<file path="src/rtl/fmul_rr_sched.sv">
// Round-robin front end that shares one pipelined fmul between NREQ requesters.
// Grants one operand pair per cycle, carries the owner ID alongside the fmul and strobes the product back.
module fmul_rr_sched #(
  parameter int N    = 32,
  parameter int NREQ = 4,
  parameter int LAT  = 3
) (
  input  logic              clk,
  input  logic              rst,
  input  logic [NREQ-1:0]   req_valid,
  input  logic [NREQ*N-1:0] req_a,
  input  logic [NREQ*N-1:0] req_b,
  output logic [NREQ-1:0]   req_ready,
  input  logic              hold,
  output logic [N-1:0]      mul_a,
  output logic [N-1:0]      mul_b,
  input  logic [N-1:0]      mul_out,
  output logic [NREQ-1:0]   rsp_valid,
  output logic [N-1:0]      rsp_data,
  output logic              busy
);
  // Handshake: requester i transfers on a rising edge where req_valid[i] & req_ready[i];
  // it holds valid and operands until then. Responses have no backpressure.
  localparam int PW = (NREQ > 1) ? $clog2(NREQ) : 1;
  localparam int CW = $clog2(LAT + 4);
  // Stage 0 rides with mul_a/mul_b; the remaining LAT+1 stages follow the fmul.
  localparam int TD = LAT + 2;

  logic [PW-1:0] ptr;
  logic [PW-1:0] win;
  logic [PW-1:0] idx;
  logic          found;
  logic          issue;
  logic [TD-1:0] tv;
  logic [PW-1:0] tid [TD];
  logic [CW-1:0] inflight;
  logic [NREQ-1:0] rsp_hot;

  always_comb begin
    int j;
    found = 1'b0;
    win   = ptr;
    idx   = ptr;
    j     = 0;
    for (int k = 0; k < NREQ; k++) begin
      j = int'(ptr) + k;
      if (j >= NREQ) j = j - NREQ;
      idx = PW'(j);
      if (!found && req_valid[idx]) begin
        found = 1'b1;
        win   = idx;
      end
    end
  end

  assign issue = found & ~hold & ~rst;

  always_comb begin
    req_ready = '0;
    for (int i = 0; i < NREQ; i++) begin
      if (issue && (win == PW'(i))) req_ready[i] = 1'b1;
    end
  end

  assign rsp_hot = {{(NREQ-1){1'b0}}, 1'b1} << tid[TD-1];
  assign busy    = (inflight != '0);

  always_ff @(posedge clk or posedge rst) begin
    if (rst) begin
      ptr       <= '0;
      tv        <= '0;
      for (int k = 0; k < TD; k++) tid[k] <= '0;
      mul_a     <= '0;
      mul_b     <= '0;
      rsp_valid <= '0;
      rsp_data  <= '0;
      inflight  <= '0;
    end else begin
      tv     <= {tv[TD-2:0], issue};
      tid[0] <= win;
      for (int k = 1; k < TD; k++) tid[k] <= tid[k-1];

      if (issue) begin
        mul_a <= req_a[int'(win)*N +: N];
        mul_b <= req_b[int'(win)*N +: N];
        ptr   <= (win == PW'(NREQ-1)) ? '0 : win + 1'b1;
      end else begin
        mul_a <= '0;
        mul_b <= '0;
      end

      // The final tag stage lines up with mul_out for its own operand pair.
      if (tv[TD-1]) begin
        rsp_valid <= rsp_hot;
        rsp_data  <= mul_out;
      end else begin
        rsp_valid <= '0;
      end

      case ({issue, tv[TD-1]})
        2'b10:   inflight <= inflight + 1'b1;
        2'b01:   inflight <= inflight - 1'b1;
        default: inflight <= inflight;
      endcase
    end
  end
endmodule

</file>
<file path="config.mk">
export PLATFORM = asap7
export DESIGN_NAME = fmul_rr_sched
export DESIGN_NICKNAME = d
export VERILOG_FILES = /design/src/rtl/fmul_rr_sched.sv
export SDC_FILE = /design/constraint.sdc
export NUM_CORES = 1
export LEC_CHECK = 0
export BUFFER_PORTS_ARGS = -buffer_cell BUFx2_ASAP7_75t_R
export CORE_MARGIN = 1
export CORE_UTILIZATION = 40
export CORNER = TC
export CTS_CLUSTER_DIAMETER = 25
export DETAILED_ROUTE_END_ITERATION = 7
export GPL_TIMING_DRIVEN = 0
export PLACE_DENSITY = 0.66
export SETUP_SLACK_MARGIN = 5.0
export SKIP_CTS_REPAIR_TIMING = 1
export SLEW_MARGIN = 30
export SYNTH_ARGS = -nofsm -noshare
export SYNTH_HDL_FRONTEND = slang
export SYNTH_SLANG_ARGS = --single-unit
</file>
<file path="constraint.sdc">
# times in ps, capacitances in fF
create_clock -name clk -period 885 [get_ports clk]
set_clock_uncertainty 20 [all_clocks]
set_input_delay 44.25 -clock clk [delete_from_list [all_inputs] [get_ports clk]]
set_output_delay 44.25 -clock clk [all_outputs]
set_load 0.5 [all_outputs]
</file>
# ---- Word level (Yosys, flattened, before mapping)
# Cells that the tools add are included.
dict set report totals {
  in_bits 295
  ff_bits 120
}
dict set report classes {
  addsub 10
  mux 29
  eq_ne 5
  bitwise_logic 4
  reduce_logical 13
  shift 3
  n_lt_le_gt_ge 8
}
# cell count
set ops {}
lappend ops {{$shiftx 128x8->32} 2}
lappend ops {{$mux 32} 2}
lappend ops {{$mux 2} 9}
lappend ops {{$lt 2x3->1 const B} 4}
lappend ops {{$mux 1} 12}
lappend ops {{$ge 3x3->1 const B} 3}
lappend ops {{$bmux 1 s2} 4}
lappend ops {{$sub 2x1->2 const B} 4}
lappend ops {{$logic_and 1x1->1} 7}
lappend ops {{$add 2x2->3 const B} 2}
lappend ops {{$eq 2x2->1 const B} 3}
lappend ops {{$pmux 3 s2} 1}
lappend ops {{$eq 2x1->1 const B} 2}
lappend ops {{$mux 4} 1}
lappend ops {{$shl 1x2->4 const A} 1}
lappend ops {{$add 2x1->3 const B} 1}
lappend ops {{$add 3x1->3 const B} 1}
lappend ops {{$ge 2x3->1 const B} 1}
lappend ops {{$logic_not 1->1} 3}
lappend ops {{$reduce_bool 3->1} 1}
lappend ops {{$sub 3x1->3 const B} 1}
lappend ops {{$add 2x1->2 const B} 1}
lappend ops {{$and 1x1->1} 2}
lappend ops {{$logic_not 2->1} 1}
lappend ops {{2 further kinds} 3}

# ---- Logic depth before layout (Yosys ltp)
# Gate-level depths: netlist of run 1.
dict set report depth {
  ltp_word 18
  depth_mapped 8
}

# ---- Worst setup path after synthesis of run 1
# OpenSTA, ideal clock, no wires.
dict set report synth_path {
  kind {flip-flop to output port}
  startpoint {register ptr[0]}
  endpoint {output port req_ready[2]}
  setup_slack_ps 583.4
  t_arrival_ps 237.3
  stages_incl_launch_ff 7
  path_cell_list {DFFASRHQNx1 > AO21x1 > AO221x2 > AO21x1 > BUFx3 > BUFx3 > NOR2x1}
}
dict set report synth_via {
  elab_chain_len 18
  word_cells_on_any_way 42
  cone_classes {add/sub: 7; order compare: 4; eq/ne: 1; mux: 21; bitwise: 2; reduce/logical: 7}
}
# element line_no
set synth_lines {}
lappend synth_lines {{from (decl)} 29} ;# logic [PW-1:0] ptr;
lappend synth_lines {{from (signal assigned)} 86} ;# ptr <= (win == PW'(NREQ-1)) ? '0 : win + 1'b1;
lappend synth_lines {{branches (longest 16 deep; another with $add 2x1->3)} n/a}
lappend synth_lines {{$logic_and 1x1->1 (*)} 61} ;# if (issue && (win == PW'(i))) req_ready[i] = 1'b1;
lappend synth_lines {{$mux 1 (*)} 61}
lappend synth_lines {{to (decl)} 13} ;# output logic [NREQ-1:0] req_ready,
# Every way passes the cells marked *. The select of a mux whose other input is x is not followed.

# ---- Final worst setup path of run 1
# Same ends and word-level chain as after synthesis.

==> reports/summary.txt, run 1 <==
CLOCKING
--------------------------------------------------------------------------------------------------------
Clock latency reported for the late side of the worst-skew pair                                    86 ps
Clock tree from TritonCTS                                                                          built
TritonCTS buffer count                                                                                17
Clock sink total                                                                                     120
Clock Root Buffer                                                                           BUFx4_ASAP7_75t_R
Bufs on Longest Clock Path                                                                             2
Post-CTS clock slew at the launch and capture registers of the worst setup and hold paths          18 ps
Number of H-tree levels                                                                                4

CELLS AND AREA
--------------------------------------------------------------------------------------------------------
Most common cell after layout, fill and taps aside                                          BUFx2_ASAP7_75t_R
Ratio of cells with drive above 1 in the final layout                                              59.1%
Most used cells in the layout excluding fill and tap cells                                  BUFx2_ASAP7_75t_R (904), AND2x2_ASAP7_75t_R (162), AND3x1_ASAP7_75t_R (135), AO32x1_ASAP7_75t_R (130)
Non-filler instance count after layout                                                              2289
Ant. Diodes                                                                                            0
Area Growth Syn to Fin                                                                             47.2%
Count of fill cells added during filler insertion                                                   2161
Final-stage net count                                                                               2425
Area of the multi-input gates                                                                   92.5 um2
FF/Latch Area                                                                                   45.5 um2

WORST SETUP PATH
--------------------------------------------------------------------------------------------------------
Capturing element type of the critical path                                                   output pin
Slowest library cell on the worst path                                                      DFFASRHQNx1_ASAP7_75t_R
Sum of buffers and inverters on the critical path                                                      3
Signal arrival time at the worst endpoint                                                         363 ps
Kind of cell with the highest combined delay on the critical path                           compound AO/OA/AOI/OAI gates
Crit path kind                                                                                reg -> out
Maximum net fanout on the critical path                                                               10
Worst stage delay on the critical path                                                             83 ps
Data required time of the critical path                                                           821 ps
Startpoint kind of the worst setup timing path                                                 flip-flop
Worst path cell trace                                                                       AO21x1, AO221x2, AO21x1, BUFx3, BUFx3, NOR2x1, BUFx2

FLOORPLANNING
--------------------------------------------------------------------------------------------------------
Initial standard-cell utilization of the core                                                      40.3%
Number of placed I/O pins                                                                            400
Die area                                                                                         476 um2
Y dimension of the die                                                                           21.8 um
Width of the die                                                                                 21.8 um
Cell row count                                                                                        73
Placeable core region                                                                            390 um2

ROUTING
--------------------------------------------------------------------------------------------------------
Remaining DRCs                                                                                         0
Violation count after the first detailed-route iteration                                             387
Number of detailed-routing iterations run before antenna repair                                        4
M3 routed WL                                                                                     2590 um
Drt via density                                                                                     7.14
Uppermost routed layer                                                                                M7
Detailed-routing wirelength on M2                                                                1820 um
Via Count                                                                                          16.3k
Wire per inst                                                                                    2.35 um
Antenna viol nets, final                                                                               0
Routed length on M4                                                                               669 um
Aggregate routed wire length                                                                     5380 um

TIMING
--------------------------------------------------------------------------------------------------------
Actual slew at the worst max-slew pin                                                            71.6 ps
Final worst path period share                                                                      48.3%
Count of final setup violators                                                                         0
Maximum operating frequency                                                                     2340 MHz
Final Hold Viols                                                                                      31
Final critical-path required period                                                               428 ps
Worst hold-check slack                                                                          -5.24 ps
Relative slew slack                                                                                77.6%
Setup repair after global routing missed its margin                                                   no
Post-Route Setup TNS                                                                                0 ps
Max-slew violations                                                                                    0

SYNTH
--------------------------------------------------------------------------------------------------------
Ys Warns                                                                                               1
Syn_area_per_cell                                                                              0.130 um2
Synthesized area                                                                                 157 um2
Number of unique standard cell types used by synthesis                                                27
Share of synthesized flip-flops with an asynchronous set or reset                                   100%
Gate Count Post-Synth                                                                               1207
FF+latch count, synth                                                                                120
Part of the Yosys area used for sequential elements                                                29.0%
Main flop type after synthesis                                                              DFFASRHQNx1_ASAP7_75t_R

MIN PATH
--------------------------------------------------------------------------------------------------------
Worst min-delay path class                                                                     in -> reg

PLACE
--------------------------------------------------------------------------------------------------------
Number of port buffers                                                                               399
Detailed-placement wirelength estimate                                                           3950 um
Cell total after placement                                                                          1874
Gpl congestion                                                                                     0.616

GRT
--------------------------------------------------------------------------------------------------------
Leftover overflow at the end of global routing                                                         0
First-pass GRT wire length                                                                       7410 um
Largest net degree at the start of global routing                                                     45
Via count of the first global-routing pass                                                         13.7k
Total global routing track utilization                                                             12.5%

POWER AND IR DROP
--------------------------------------------------------------------------------------------------------
Pwr/cell area                                                                                4100 mW/mm2
LEAKAGE                                                                                           181 nW
Maximum resistive drop on vdd                                                                    1.61 mV
Total power of the final layout                                                                 0.948 mW

STATUS
--------------------------------------------------------------------------------------------------------
Violated checks                                                                              hold timing
Outcome                                                                                     complete, but fails checks

JOB
--------------------------------------------------------------------------------------------------------
Total of max-cap violations                                                                            0

==> worst register-to-register path, delay by kind of cell, from the launching register on <==
kind                   cells  stage delay [ps]
flip-flops                 1               81
buffers and inverters      4              143
AND/OR/NAND/NOR            1               32
AO/OA/AOI/OAI              3               66
==> per-stage QoR <==
step	util (%)	area, um2	setup WS [ps]
after floorplan	-	162	499
after detailed placement	50.5	197	544
after global placement	50.2	195	365
after CTS	52.1	203	450
final	59.3	231	457
after global routing	59.3	231	439
==> flip-flops by register name (all words and copies together), names as in the netlist <==
signal / count
ptr: 2
mul_b: 32
rsp_valid: 4
mul_a: 32
tv: 5
tid: 10
inflight: 3
rsp_data: 32
==> report_power, final <==
part           total (mW)  leakage [nW]  internal, mW  switching [mW]
sequential          0.179          19.1         0.166          0.0132
combinational       0.588           155         0.274           0.313
clock               0.181          7.33        0.0946          0.0861
==> synth_stat cells (8+ instances only) <==
cell type / n / area share (%)
BUFx3_ASAP7_75t_R: 13 / 0.72
OA21x2_ASAP7_75t_R: 129 / 8.4
INVx1_ASAP7_75t_R: 123 / 3.4
OAI22x1_ASAP7_75t_R: 64 / 5.9
DFFASRHQNx1_ASAP7_75t_R: 120 / 29
BUFx2_ASAP7_75t_R: 122 / 5.7
AND3x1_ASAP7_75t_R: 135 / 7.5
NOR2x1_ASAP7_75t_R: 8 / 0.45
AOI211x1_ASAP7_75t_R: 129 / 14
AO32x1_ASAP7_75t_R: 130 / 9.7
BUFx12f_ASAP7_75t_R: 12 / 2.0
AO21x1_ASAP7_75t_R: 36 / 2.0
AND2x2_ASAP7_75t_R: 162 / 9.0
==> cell type report <==
cell class / instances / share of cell area (%)
multi-input combinational: 813 / 40.0
timing repair buffer: 785 / 25.2
sequential: 120 / 19.7
buffer: 149 / 5.82
inverter: 124 / 2.37
tie: 120 / 2.27
tap: 146 / 1.84
clock buffer: 18 / 1.55
clock inverter: 14 / 1.22
==> layer usage <==
layer | vias to the layer above | GRT usage, %
M7 | - | 0
M6 | 4 | 0
M5 | 4 | 4.60
M4 | 274 | 4.79
M3 | 1236 | 24.7
M2 | 8640 | 27.3
M1 | 6177 | -
==> worst paths after layout <==
kind | startpoint | end | slack, ps | depth (start not counted)
min in group asynchronous | rst | mul_a[25] | 14 | 6
max | ptr[0] | req_ready[2] | 457 | 7
max in group asynchronous | rst | tid[2] | 738 | 7
min | req_a[4] | mul_a[4] | -5 | 5
min reg2reg | tv[1] | tv[2] | 22 | 1
max reg2reg | ptr[0] | mul_b[1] | 522 | 8
==> cells by family (layout without fill, tap and decap cells) <==
kind of cell / after synthesis / after routing / synth area share (%)
AOI/OAI and AO/OA: 493 / 493 / 40.8
DFF: 120 / 120 / 29.0
xor gates and xnor gates: 4 / 4 / 0.409
and+or+nand+nor: 316 / 316 / 17.7
other: 1 / 120 / 0.0279
buffers and inverters: 273 / 1090 / 12.0
Note: power is estimated with default switching activity, not from simulation.
==> run 2: changes to the inputs <==
PLACE_DENSITY = 0.69   (was 0.66)
clock period = 372 ps   (was 885 ps; I/O delays follow)
==> reports/summary.txt, run 2 (synthesis gave the netlist of run 1 again) <==
FLOORPLANNING
--------------------------------------------------------------------------------------------------------
Placeable core region                                                                            390 um2   unchanged
Number of placed I/O pins                                                                            400   unchanged
Die area                                                                                         476 um2   unchanged
Y dimension of the die                                                                           21.8 um   unchanged
Cell row count                                                                                        73   unchanged
Width of the die                                                                                 21.8 um   unchanged
Initial standard-cell utilization of the core                                                      40.3%   unchanged

STATUS
--------------------------------------------------------------------------------------------------------
Outcome                                                                                     complete, but fails checks
Violated checks                                                                              hold timing

CLOCKING
--------------------------------------------------------------------------------------------------------
Clock sink total                                                                                     120   unchanged
Clock tree from TritonCTS                                                                          built
TritonCTS buffer count                                                                                17   unchanged
Bufs on Longest Clock Path                                                                             2   unchanged
Clock Root Buffer                                                                           BUFx4_ASAP7_75t_R
Number of H-tree levels                                                                                4   unchanged
Post-CTS clock slew at the launch and capture registers of the worst setup and hold paths          17 ps   about the same
Clock latency reported for the late side of the worst-skew pair                                    86 ps   about the same

TIMING
--------------------------------------------------------------------------------------------------------
Final worst path period share                                                                      94.9%
Final critical-path required period                                                               353 ps
Maximum operating frequency                                                                     2830 MHz
Setup repair after global routing missed its margin                                                   no
Relative slew slack                                                                                74.8%   -2.8 points
Count of final setup violators                                                                         0   unchanged
Worst-case setup margin in the final layout                                                      19.0 ps   -439 ps
Final Hold Viols                                                                                      96   +210%
Max-slew violations                                                                                    0   unchanged
Actual slew at the worst max-slew pin                                                            80.6 ps   +9.02 ps
Worst hold-check slack                                                                          -46.6 ps   -41.4 ps

CELLS AND AREA
--------------------------------------------------------------------------------------------------------
Final-stage net count                                                                               2438   +0.54%
Area Growth Syn to Fin                                                                             47.5%
Ant. Diodes                                                                                            0   unchanged
Count of fill cells added during filler insertion                                                   2061   -4.6%
Most used cells in the layout excluding fill and tap cells                                  BUFx2_ASAP7_75t_R (906), AND2x2_ASAP7_75t_R (162), AND3x1_ASAP7_75t_R (134), AO32x1_ASAP7_75t_R (130)
Biggest regs                                                                                mul_a x32, mul_b x32, rsp_data x32
Most common cell after layout, fill and taps aside                                          BUFx2_ASAP7_75t_R
Final core occ                                                                                     59.4%   +0.11 points
Ratio of cells with drive above 1 in the final layout                                              59.6%   +0.48 points

POWER AND IR DROP
--------------------------------------------------------------------------------------------------------
Switching part of the total                                                                        43.8%   +0.22 points
P_int                                                                                            1.24 mW   +130%
Maximum resistive drop on vdd                                                                    3.42 mV   +110%
Power share of the combinational group                                                             61.7%   -0.3 points
Pwr/cell area                                                                                9520 mW/mm2   +130%
Portion of total power attributed to sequential cells                                              19.4%   +0.5 points
LEAKAGE                                                                                           184 nW   +1.3%
Part of the power in the clock network                                                             19.0%   about the same
Power dissipated by switching net loads                                                         0.965 mW   +130%

PLACE
--------------------------------------------------------------------------------------------------------
Detailed-placement wirelength estimate                                                           3930 um   -0.54%
Gpl congestion                                                                                     0.613   -0.45%
Worst slack at placement                                                                         44.9 ps   -500 ps
Number of port buffers                                                                               399   unchanged

GRT
--------------------------------------------------------------------------------------------------------
Largest net degree at the start of global routing                                                     40   -11%
Via count of the first global-routing pass                                                         13.7k   -0.16%
First-pass GRT wire length                                                                       7420 um   +0.12%
Leftover overflow at the end of global routing                                                         0   unchanged
Total global routing track utilization                                                             12.4%   -0.067 points

ROUTING
--------------------------------------------------------------------------------------------------------
M3 routed WL                                                                                     2640 um   +1.8%
Violation count after the first detailed-route iteration                                             405   +4.7%
Aggregate routed wire length                                                                     5470 um   +1.8%
Drt via density                                                                                     7.17   +0.42%
Routed length on M4                                                                               638 um   -4.6%
Wire per inst                                                                                    2.38 um   +1.2%
Via Count                                                                                          16.5k   +0.99%
Uppermost routed layer                                                                                M7
Detailed-routing wirelength on M2                                                                1830 um   +0.44%
Number of detailed-routing iterations run before antenna repair                                        4   unchanged
Antenna viol nets, final                                                                               0   unchanged
Remaining DRCs                                                                                         0   unchanged

MIN PATH
--------------------------------------------------------------------------------------------------------
Worst min-delay path class                                                                     in -> reg

WORST SETUP PATH
--------------------------------------------------------------------------------------------------------
Signal arrival time at the worst endpoint                                                         314 ps   -49 ps
Maximum net fanout on the critical path                                                                7   -3
Data required time of the critical path                                                           333 ps   -487 ps
Capturing element type of the critical path                                                   output pin
Startpoint kind of the worst setup timing path                                                 flip-flop
Crit path kind                                                                                reg -> out

JOB
--------------------------------------------------------------------------------------------------------
Total of max-cap violations                                                                            0   unchanged

## run 2: changes by cell type in the layout (fill, tap and decap cells not counted), sizes merged
| cell | previous run | this run |
|---|---|---|
| INV | 132 | 135 |
| BUF | 952 | 966 |
| CKINVDC | 6 | 2 |
## run 2: metal layers
layer  vias to the layer above  GRT usage (%)
M1                        6203              -
M2                        8659           26.9
M3                        1331           23.8
M4                         295           4.42
M5                           6           6.14
M6                           2              0
M7                           -              0
## run 2: power groups by stage
stage	logic (mW)	registers (mW)	clock network, mW
after floorplan	0.913	0.430	0
after CTS	1.20	0.427	0.426
after global placement	1.19	0.434	0
after detailed placement	1.20	0.433	0
after global routing	1.42	0.430	0.438
final	1.36	0.427	0.418
## run 2: area by class of cell
cell class	instances	area (um2)	share of cell area (%)
clock buffer	19	3.65	1.57
tie	120	5.25	2.27
sequential	120	45.5	19.7
tap	146	4.26	1.84
buffer	148	13.4	5.81
timing repair buffer	799	59.4	25.7
clock inverter	13	1.81	0.781
inverter	124	5.50	2.37
multi-input combinational	813	92.7	40.0
## run 2: worst max-delay path, cell delays in order, from the launching register on
cell                     delay, ps
DFFASRHQNx1_ASAP7_75t_R         62
BUFx6f_ASAP7_75t_R              26
NOR2x1_ASAP7_75t_R              11
AO221x2_ASAP7_75t_R             32
BUFx3_ASAP7_75t_R               21
AND3x2_ASAP7_75t_R              34
AND2x2_ASAP7_75t_R              24
BUFx2_ASAP7_75t_R               18
## run 2: metrics by stage
stage                     TNS (ps)  total power, mW  instances  hold slack, ps  instance area [um2]
after floorplan                  0             1.34       1326            5.74                  162
after global placement      -13159             1.62       1871            22.4                  195
after detailed placement         0             1.64       1874            15.4                  197
after CTS                    -99.6             2.06       1906           -78.9                  202
after global routing             0             2.29       2302           -50.6                  231
final                            0             2.20       2302           -46.6                  231
## run 2: worst paths after layout
path | from | end | slack, ps | cells after the start
max | ptr[1] | req_ready[1] | 19 | 7
min | req_b[94] | mul_b[30] | -47 | 4
max reg2reg | ptr[0] | mul_a[27] | 22 | 8
min reg2reg | tid[5] | tid[3] | 21 | 1
max in group asynchronous | rst | mul_b[16] | 177 | 9
min in group asynchronous | rst | mul_a[20] | 12 | 7
==> run 3: changes to the inputs <==
CORE_UTILIZATION = 48   (was 40)
PLACE_DENSITY = 0.79   (was 0.69)
==> reports/summary.txt, run 3 (synthesis gave the netlist of run 1 again) <==
POWER AND IR DROP
--------------------------------------------------------------------------------------------------------
LEAKAGE                                                                                           184 nW   about the same
Total power of the final layout                                                                  2.20 mW   -0.22%
Part of the power in the clock network                                                             19.4%   +0.4 points
Switching part of the total                                                                        43.8%   +0.056 points
P_int                                                                                            1.23 mW   -0.32%
Pwr/cell area                                                                                9510 mW/mm2   -0.14%
Portion of total power attributed to sequential cells                                              19.5%   about the same
Power share of the combinational group                                                             61.1%   -0.6 points
Power dissipated by switching net loads                                                         0.964 mW   about the same
Maximum resistive drop on vdd                                                                    3.98 mV   +16%

ROUTING
--------------------------------------------------------------------------------------------------------
Aggregate routed wire length                                                                     5430 um   -0.82%
Via Count                                                                                          16.8k   +1.5%
Violation count after the first detailed-route iteration                                             507   +25%
Wire per inst                                                                                    2.38 um   about the same
Drt via density                                                                                     7.33   +2.3%
Number of detailed-routing iterations run before antenna repair                                        4   unchanged
Antenna viol nets, final                                                                               0   unchanged
Remaining DRCs                                                                                         0   unchanged

PLACE
--------------------------------------------------------------------------------------------------------
Worst slack at placement                                                                         45.5 ps   +0.651 ps
Cell area reported after detailed placement                                                      196 um2   -0.15%
Detailed-placement wirelength estimate                                                           3780 um   -4.0%
Cell total after placement                                                                          1860   -0.75%
Gpl congestion                                                                                     0.603   -1.7%
Number of port buffers                                                                               399   unchanged

CELLS AND AREA
--------------------------------------------------------------------------------------------------------
Most used cells in the layout excluding fill and tap cells                                  BUFx2_ASAP7_75t_R (904), AND2x2_ASAP7_75t_R (162), AND3x1_ASAP7_75t_R (135), AO32x1_ASAP7_75t_R (130)
Ant. Diodes                                                                                            0   unchanged
Post-route standard cell area excluding fillers                                                  231 um2   about the same
Final-stage net count                                                                               2435   -0.12%
Most common cell after layout, fill and taps aside                                          BUFx2_ASAP7_75t_R
Biggest regs                                                                                mul_a x32, mul_b x32, rsp_data x32
Ratio of cells with drive above 1 in the final layout                                              59.5%   -0.15 points
Area Growth Syn to Fin                                                                             47.4%   about the same
Non-filler instance count after layout                                                              2285   -0.74%
Final core occ                                                                                     72.0%   +13 points

TIMING
--------------------------------------------------------------------------------------------------------
Count of final setup violators                                                                         0   unchanged
Final Hold Viols                                                                                      96   unchanged
Actual slew at the worst max-slew pin                                                            71.6 ps   -9.05 ps
Maximum operating frequency                                                                     2800 MHz   -1.0%
Relative slew slack                                                                                77.6%   +2.8 points
Max-slew violations                                                                                    0   unchanged
Final worst path period share                                                                      95.9%   +1.0 points
Worst hold-check slack                                                                          -47.4 ps   -0.760 ps
Final critical-path required period                                                               357 ps   +3.74 ps
Post-Route Setup TNS                                                                                0 ps   unchanged
Setup repair after global routing missed its margin                                                  yes
Worst-case setup margin in the final layout                                                      15.2 ps   -3.74 ps

WORST SETUP PATH
--------------------------------------------------------------------------------------------------------
Data required time of the critical path                                                           333 ps   about the same
Startpoint kind of the worst setup timing path                                                 flip-flop
Crit path kind                                                                                reg -> out
Signal arrival time at the worst endpoint                                                         318 ps   +4 ps
Maximum net fanout on the critical path                                                                7   unchanged
Capturing element type of the critical path                                                   output pin

FLOORPLANNING
--------------------------------------------------------------------------------------------------------
Cell row count                                                                                        66   -9.6%
Width of the die                                                                                 20.1 um   -7.9%
Number of placed I/O pins                                                                            400   unchanged
Placeable core region                                                                            321 um2   -17%
Initial standard-cell utilization of the core                                                      48.8%   +8.5 points
Die area                                                                                         403 um2   -15%
Y dimension of the die                                                                           20.1 um   -7.9%

CLOCKING
--------------------------------------------------------------------------------------------------------
Bufs on Longest Clock Path                                                                             2   unchanged
Clock tree from TritonCTS                                                                          built
Number of H-tree levels                                                                                4   unchanged
Clock latency reported for the late side of the worst-skew pair                                    87 ps   about the same
Clock Root Buffer                                                                           BUFx4_ASAP7_75t_R
Clock sink total                                                                                     120   unchanged
Post-CTS clock slew at the launch and capture registers of the worst setup and hold paths          17 ps   about the same
TritonCTS buffer count                                                                                17   unchanged

STATUS
--------------------------------------------------------------------------------------------------------
Violated checks                                                                              hold timing
Outcome                                                                                     complete, but fails checks

GRT
--------------------------------------------------------------------------------------------------------
Leftover overflow at the end of global routing                                                         0   unchanged
First-pass GRT wire length                                                                       7170 um   -3.4%
Total global routing track utilization                                                             14.0%   +1.6 points
Largest net degree at the start of global routing                                                     42   +5.0%
Via count of the first global-routing pass                                                         13.5k   -1.8%

MIN PATH
--------------------------------------------------------------------------------------------------------
Worst min-delay path class                                                                     in -> reg

JOB
--------------------------------------------------------------------------------------------------------
Total of max-cap violations                                                                            0   unchanged

run 3: final timing paths:
path	from	end	slack, ps	cells after the start
worst max-delay path	ptr[0]	req_ready[1]	15	6
worst min register to register	tv[1]	tv[2]	21	1
max in group asynchronous	rst	mul_b[3]	173	11
worst max register to register	ptr[0]	mul_a[5]	17	9
min in group asynchronous	rst	mul_a[1]	16	8
worst min-delay path	req_a[31]	mul_a[31]	-47	4
run 3: worst max-delay path, cell delays in order, from the launching register on:
cell	delay, ps
DFFASRHQNx1_ASAP7_75t_R	80
OR3x1_ASAP7_75t_R	44
AOI22x1_ASAP7_75t_R	28
NAND2x2_ASAP7_75t_R	22
INVx2_ASAP7_75t_R	17
AND2x2_ASAP7_75t_R	21
BUFx2_ASAP7_75t_R	17
run 3: power groups by stage:
stage / registers [mW] / logic, mW / clock network, mW
finish: 0.429 / 1.34 / 0.427
global route: 0.431 / 1.40 / 0.442
CTS: 0.427 / 1.19 / 0.427
detailed placement: 0.434 / 1.19 / 0
global placement: 0.434 / 1.17 / 0
floorplan: 0.430 / 0.913 / 0
run 3: area by class of cell:
cell class	count	area [um2]
flip-flops and latches	120	45.5
inverters	124	5.50
multi-input cells	813	92.6
well taps	132	3.85
clock buffers	19	3.75
clock inverters	13	2.17
repair buffers	796	59.3
fillers	1495	90.1
plain buffers	148	13.4
tie cells	120	5.25
run 3: layer usage:
metal	up-vias	GRT usage, %	routed length [um]
M4	292	5.53	876
M6	4	0	7
M3	1690	26.2	2600
M7	-	0	0
M2	8555	30.9	1610
M5	12	6.67	337
M1	6197	-	-
